**src/rtl/binary_counter_if.sv**
```systemverilog
// -----------------------------------------------------------------------------
// binary_counter_if
//   Groups the control and status signals of binary_counter.
//
//   Handshake semantics: there is no valid/ready pair. The counter samples
//   en/up/clear/load/load_value on every rising clock edge, and value, tc
//   and wrapped are valid in every cycle.
//
//   Parameter:
//     NUM_BITS    counter width; must match the counter instance's NUM_BITS
//
//   Signals:
//     en          count enable
//     up          direction: 1 = up, 0 = down
//     clear       synchronous clear to 0 (highest priority)
//     load        synchronous parallel load
//     load_value  value written when load=1
//     value       current count
//     tc          terminal count (combinational)
//     wrapped     one-cycle pulse after a wrap (or clamp) edge
//
//   Modports:
//     master      drives the controls, observes the status (the user)
//     slave       the counter itself
// -----------------------------------------------------------------------------
interface binary_counter_if #(
  parameter int unsigned NUM_BITS = 4
) ();

  logic                en;
  logic                up;
  logic                clear;
  logic                load;
  logic [NUM_BITS-1:0] load_value;
  logic [NUM_BITS-1:0] value;
  logic                tc;
  logic                wrapped;

  modport master (
    output en,
    output up,
    output clear,
    output load,
    output load_value,
    input  value,
    input  tc,
    input  wrapped
  );

  modport slave (
    input  en,
    input  up,
    input  clear,
    input  load,
    input  load_value,
    output value,
    output tc,
    output wrapped
  );

endinterface

```
**src/rtl/binary_counter.sv**
```systemverilog
// -----------------------------------------------------------------------------
// binary_counter
//   Parameterised synchronous binary up/down counter with synchronous clear,
//   parallel load, a combinational terminal-count flag and a one-cycle wrap
//   pulse. Intended as a generic event/cycle counter and for cascading.
//
//   Parameters:
//     NUM_BITS    counter width, 1..32
//     STEP        increment/decrement amount (NUM_BITS wide, > 0)
//
//   Ports:
//     clk         rising-edge clock
//     reset       asynchronous active-low reset (0 = reset asserted)
//     bus         binary_counter_if.slave (en, up, clear, load, load_value in;
//                 value, tc, wrapped out)
//
//   Edge priority: clear > load > en > hold.
//
//   Build option:
//     BINARY_COUNTER_SATURATE_EN  when defined the counter clamps at 0 / MAX
//                                 instead of wrapping; wrapped then pulses on
//                                 every edge whose step was clamped.
// -----------------------------------------------------------------------------
module binary_counter #(
  parameter int unsigned         NUM_BITS = 4,
  parameter logic [NUM_BITS-1:0] STEP     = NUM_BITS'(1)
) (
  input  logic               clk,
  input  logic               reset,
  binary_counter_if.slave    bus
);

  localparam logic [NUM_BITS-1:0] MAX = '1;

  logic [NUM_BITS-1:0] value_q;
  logic [NUM_BITS-1:0] next_value;
  logic                wrapped_q;
  logic                next_wrapped;

  // The up sum is one bit wider so its carry-out is the overflow indicator.
  logic [NUM_BITS:0]   up_sum;
  logic                up_over;
  logic [NUM_BITS-1:0] down_diff;
  logic                down_under;

  assign up_sum     = {1'b0, value_q} + {1'b0, STEP};
  assign up_over    = up_sum[NUM_BITS];
  assign down_diff  = value_q - STEP;
  assign down_under = (value_q < STEP);

  // Next-state selection. wrapped defaults to 0 so that clear, load and hold
  // edges all drop the pulse; only a counting edge that crosses a boundary
  // raises it.
  always_comb begin
    next_value   = value_q;
    next_wrapped = 1'b0;
    if (bus.clear) begin
      next_value = '0;
    end else if (bus.load) begin
      next_value = bus.load_value;
    end else if (bus.en) begin
      if (bus.up) begin
        next_wrapped = up_over;
`ifdef BINARY_COUNTER_SATURATE_EN
        next_value   = up_over ? MAX : up_sum[NUM_BITS-1:0];
`else
        next_value   = up_sum[NUM_BITS-1:0];
`endif
      end else begin
        next_wrapped = down_under;
`ifdef BINARY_COUNTER_SATURATE_EN
        next_value   = down_under ? '0 : down_diff;
`else
        next_value   = down_diff;
`endif
      end
    end
  end

  always_ff @(posedge clk or negedge reset) begin
    if (!reset) begin
      value_q   <= '0;
      wrapped_q <= 1'b0;
    end else begin
      value_q   <= next_value;
      wrapped_q <= next_wrapped;
    end
  end

  assign bus.value   = value_q;
  assign bus.wrapped = wrapped_q;

  // tc looks ahead: it is high in the cycle whose edge would wrap or clamp.
  // It deliberately ignores clear/load so cascaded stages see a pure
  // function of count state, enable and direction.
  assign bus.tc = bus.en & (bus.up ? (value_q > (MAX - STEP)) : down_under);

endmodule

```
**src/flat_wrapper.sv**
```systemverilog
// flat-port wrapper written by rule: the top's interface ports become plain ports
module binary_counter_flat 
#(
  parameter int unsigned         NUM_BITS = 4,
  parameter logic [NUM_BITS-1:0] STEP     = NUM_BITS'(1)
)
  (clk, reset, bus_en, bus_up, bus_clear, bus_load, bus_load_value, bus_value, bus_tc, bus_wrapped);
  binary_counter_if #(.NUM_BITS(NUM_BITS)) bus_i ();
  input  logic clk;
  input  logic reset;
  input wire logic [$bits(bus_i.en)-1:0] bus_en;
  input wire logic [$bits(bus_i.up)-1:0] bus_up;
  input wire logic [$bits(bus_i.clear)-1:0] bus_clear;
  input wire logic [$bits(bus_i.load)-1:0] bus_load;
  input wire logic [$bits(bus_i.load_value)-1:0] bus_load_value;
  output wire logic [$bits(bus_i.value)-1:0] bus_value;
  output wire logic [$bits(bus_i.tc)-1:0] bus_tc;
  output wire logic [$bits(bus_i.wrapped)-1:0] bus_wrapped;
  assign bus_i.en = bus_en;
  assign bus_i.up = bus_up;
  assign bus_i.clear = bus_clear;
  assign bus_i.load = bus_load;
  assign bus_i.load_value = bus_load_value;
  assign bus_value = bus_i.value;
  assign bus_tc = bus_i.tc;
  assign bus_wrapped = bus_i.wrapped;
  binary_counter #(.NUM_BITS(NUM_BITS), .STEP(STEP)) u_core (.clk(clk), .reset(reset), .bus(bus_i));
endmodule
```
**config.mk**
```make
export PLATFORM = asap7
export DESIGN_NAME = binary_counter_flat
export DESIGN_NICKNAME = d
export VERILOG_FILES = /design/src/rtl/binary_counter_if.sv /design/src/rtl/binary_counter.sv /design/src/flat_wrapper.sv
export SDC_FILE = /design/constraint.sdc
export NUM_CORES = 1
export LEC_CHECK = 0
export BUFFER_PORTS_ARGS = -buffer_cell BUFx2_ASAP7_75t_R
export CORE_AREA = 1 1 5.1 5.3
export CORNER = TC
export CTS_CLUSTER_SIZE = 16
export DETAILED_ROUTE_END_ITERATION = 8
export DIE_AREA = 0 0 6.1 6.3
export GPL_TIMING_DRIVEN = 0
export PLACE_DENSITY = 0.72
export RECOVER_POWER = 50
export SYNTH_ARGS = -nofsm -noshare
export SYNTH_HDL_FRONTEND = slang
export SYNTH_SLANG_ARGS = --single-unit
```
**constraint.sdc**
```tcl
# times in ps, capacitances in fF
create_clock -name clk -period 300 [get_ports clk]
set_input_delay 45 -clock clk [delete_from_list [all_inputs] [get_ports clk]]
set_output_delay 45 -clock clk [all_outputs]
set_load 10 [all_outputs]
```
==> qor.yml <==
die:
  design.die.area_um2: 38.43
  io_pins: 16
  dieHeight_um: 6.300
  std_cell_rows: 15
  start_util_pct: 35.20
  floorplan.core_area_um2: 16.40
  chipWidth_um: 6.100
clock_network:
  htree_levels: 1
  cts.repair_timing.setup_buffer_count: 0
  path_clk_slew_ps: 12
  cts_root_buffer: "BUFx2"
  cts_num_sinks: 5
  insertion_delay_ps: 35
  clock_path_buffers: 2
  cts_repair_resize_count: 0
  cts_tree: "done"
  cts_inserted_buffers: 3
  cts_hold_repair.buffers: 0
route:
  finalWirelength_um: 109
  detail-route-antenna-nets: 0
  route.detailed.vias_per_inst: 5.000
  vias: 485
  dr.first_iter.drc_count: 5
  wl_per_cell_um: 1.124
  drt_drc_violations_left: 0
  drt-pass1-iter-count: 2
place:
  dpl_cell_area_um2: 7.917
  place.gp.congestion: 0.5052
  dp_hpwl_um: 94.70
  placement.setup.worst_slack_ps: 50.82
  portBuffers: 15
  numPlacedInstances: 93
sta:
  setup_violations: 0
  final.setup.tns_ps: 0
  grt_setup_unrepaired: "no"
  final_hold_viol_count: 0
  achievable-frequency_mhz: 3479
  final.setup.worst_slack_ps: 12.53
  clock_skew_ps: 1.537
  period_needed_ps: 287.5
  hold_ws_ps: 2.281
  min_period_over_period_pct: 95.82
  worstMarginPinSlew_ps: 74.21
  timing.max_slew.rel_slack_pct: 76.81
  slew_viol_final: 0
global_routing:
  wire_length_of_the_first_global_routing_pass_um: 182
  grt_usage_pct: 3.737
  grt_max_degree: 8
  grt_pass1_vias: 516
  grt_remaining_overflow: 0
logic_synthesis:
  synth.yosys.warnings: 1
  synth_largest_type_area_fraction_pct: 32.83
  synth-seq-area-share_pct: 32.83
  syn_avg_cell_area_um2: 0.1312
  cell_with_the_most_instances_after_synthesis: "DFFASRHQNx1"
  yosys_register_bits: 5
  synth-main-ff-cell: "DFFASRHQNx1"
  postSynth.asyncResetShare_pct: 100.0
  largest_cells_by_area_after_synthesis: "DFFASRHQNx1 33%, AND4x1 5.3%, AND2x2 4.5%"
  synthDistinctLibCells: 26
  syn-instance-count: 44
  synth_common_cells: "5 x DFFASRHQNx1, 4 x INVx1, 3 x AND2x2, 3 x AND4x1"
  syn-cell-area_um2: 5.774
  netlist.top_cell.by_area: "DFFASRHQNx1"
run_status:
  status: "complete, no violations"
finish:
  post_layout_nonfiller_instances: 97
  final_nets: 78
  antenna_cells: 0
  seq_area_um2: 1.895
  area_growth_syn_to_layout_pct: 42.16
  multiInputGateArea_um2: 3.368
  num-fill-cells: 92
  utilization_pct: 50.04
  final_design_area_no_fill_um2: 8.209
  drive_gt1_share_pct: 55.22
power_and_ir_drop:
  power_mw: 0.06208
  switching_share_pct: 38.42
  power_leakage_nw: 5.635
  switching_power_mw: 0.02385
  power.share.clock_pct: 33.3
  share_comb_of_total_power_pct: 37.9
  vdd.ir_drop.worst_v: 0.002013
  power.internal_mw: 0.03823
  p_per_area_nw_per_um2: 7563
  power.sequential.fraction_pct: 28.8
critical_path:
  worst_ep_required_time_ps: 255
  cp-start-kind: "flip-flop"
  timing.setup.critical_path_class: "reg -> out"
  cp-end-kind: "output pin"
  worst-endpoint-arrival_ps: 242
  timing.critical_path.fanout_max: 5
hold_path:
  hold_class: "in -> async"
flow_run:
  timing.max_cap.violations: 0
metal layers:
layer | up-vias | wire (um) | GRT usage [%]
M1 | 195 | - | -
M2 | 250 | 37 | 6.914
M3 | 30 | 48 | 6.753
M4 | 10 | 13 | 1.606
M5 | 0 | 10 | 3.264
M6 | 0 | 0 | 0
M7 | - | 0 | 0
cell usage in the layout (no fill, tap or decap), types with 2 or more instances in the layout:
cell type / synthesis / layout
AND2x2: 3 / 3
AND3x1: 2 / 2
AND4x1: 3 / 3
AND5x1: 2 / 2
BUFx2: 0 / 19
DFFASRHQNx1: 5 / 5
INVx1: 4 / 4
INVx2: 2 / 2
NOR2x1: 2 / 2
OA21x2: 2 / 2
OR3x1: 2 / 2
OR4x2: 2 / 2
TIEHIx1: 1 / 5
logic make-up (layout without fill, tap and decap cells):
group,count (synthesis),count (layout),synth area share (%)
compound gates,6,6,13.13
flops,5,5,32.83
simple gates,21,21,36.62
buf+inv,8,27,8.081
xor+xnor,3,3,8.586
other cells,1,5,0.7576
worst paths after layout:
check / start / to / slack [ps] / cells after the start
worst max-delay path: u_core.bus.value[1] / bus_tc / 13 / 4
worst min-delay path: reset / u_core.bus.value[1] / 2 / 1
worst max register to register: u_core.bus.value[0] / u_core.bus.value[1] / 84 / 4
worst min register to register: u_core.bus.value[3] / u_core.bus.value[3] / 104 / 2
max in group asynchronous: reset / u_core.bus.value[3] / 283 / 1
min in group clk: bus_load / u_core.bus.value[1] / 52 / 2
cell type report:
cell class	count	area share (%)
clock buffers	4	3.552
inverters	8	5.684
multi-input cells	30	41.03
flip-flops and latches	5	23.09
well taps	30	10.66
tie cells	5	2.664
repair buffers	15	13.32
power groups by stage:
stage | combinational [mW] | clock, mW | sequential, mW
global placement | 0.0235 | 0 | 0.0182
floorplan | 0.0177 | 0 | 0.0177
CTS | 0.0236 | 0.0208 | 0.0179
global route | 0.0245 | 0.0216 | 0.0181
detailed placement | 0.0235 | 0 | 0.0182
finish | 0.0235 | 0.0206 | 0.0179
registers in the layout, summed over array words and instances, names as in the netlist:
| register | cells |
|---|---|
| u_core.bus.wrapped | 1 |
| u_core.bus.value | 4 |
worst max-delay path: stages (launching register included):
cell         delay [ps]
DFFASRHQNx1          86
INVx5                16
AND5x1               42
OA21x2               24
BUFx2                37
Power figures use the tool's default switching activity.
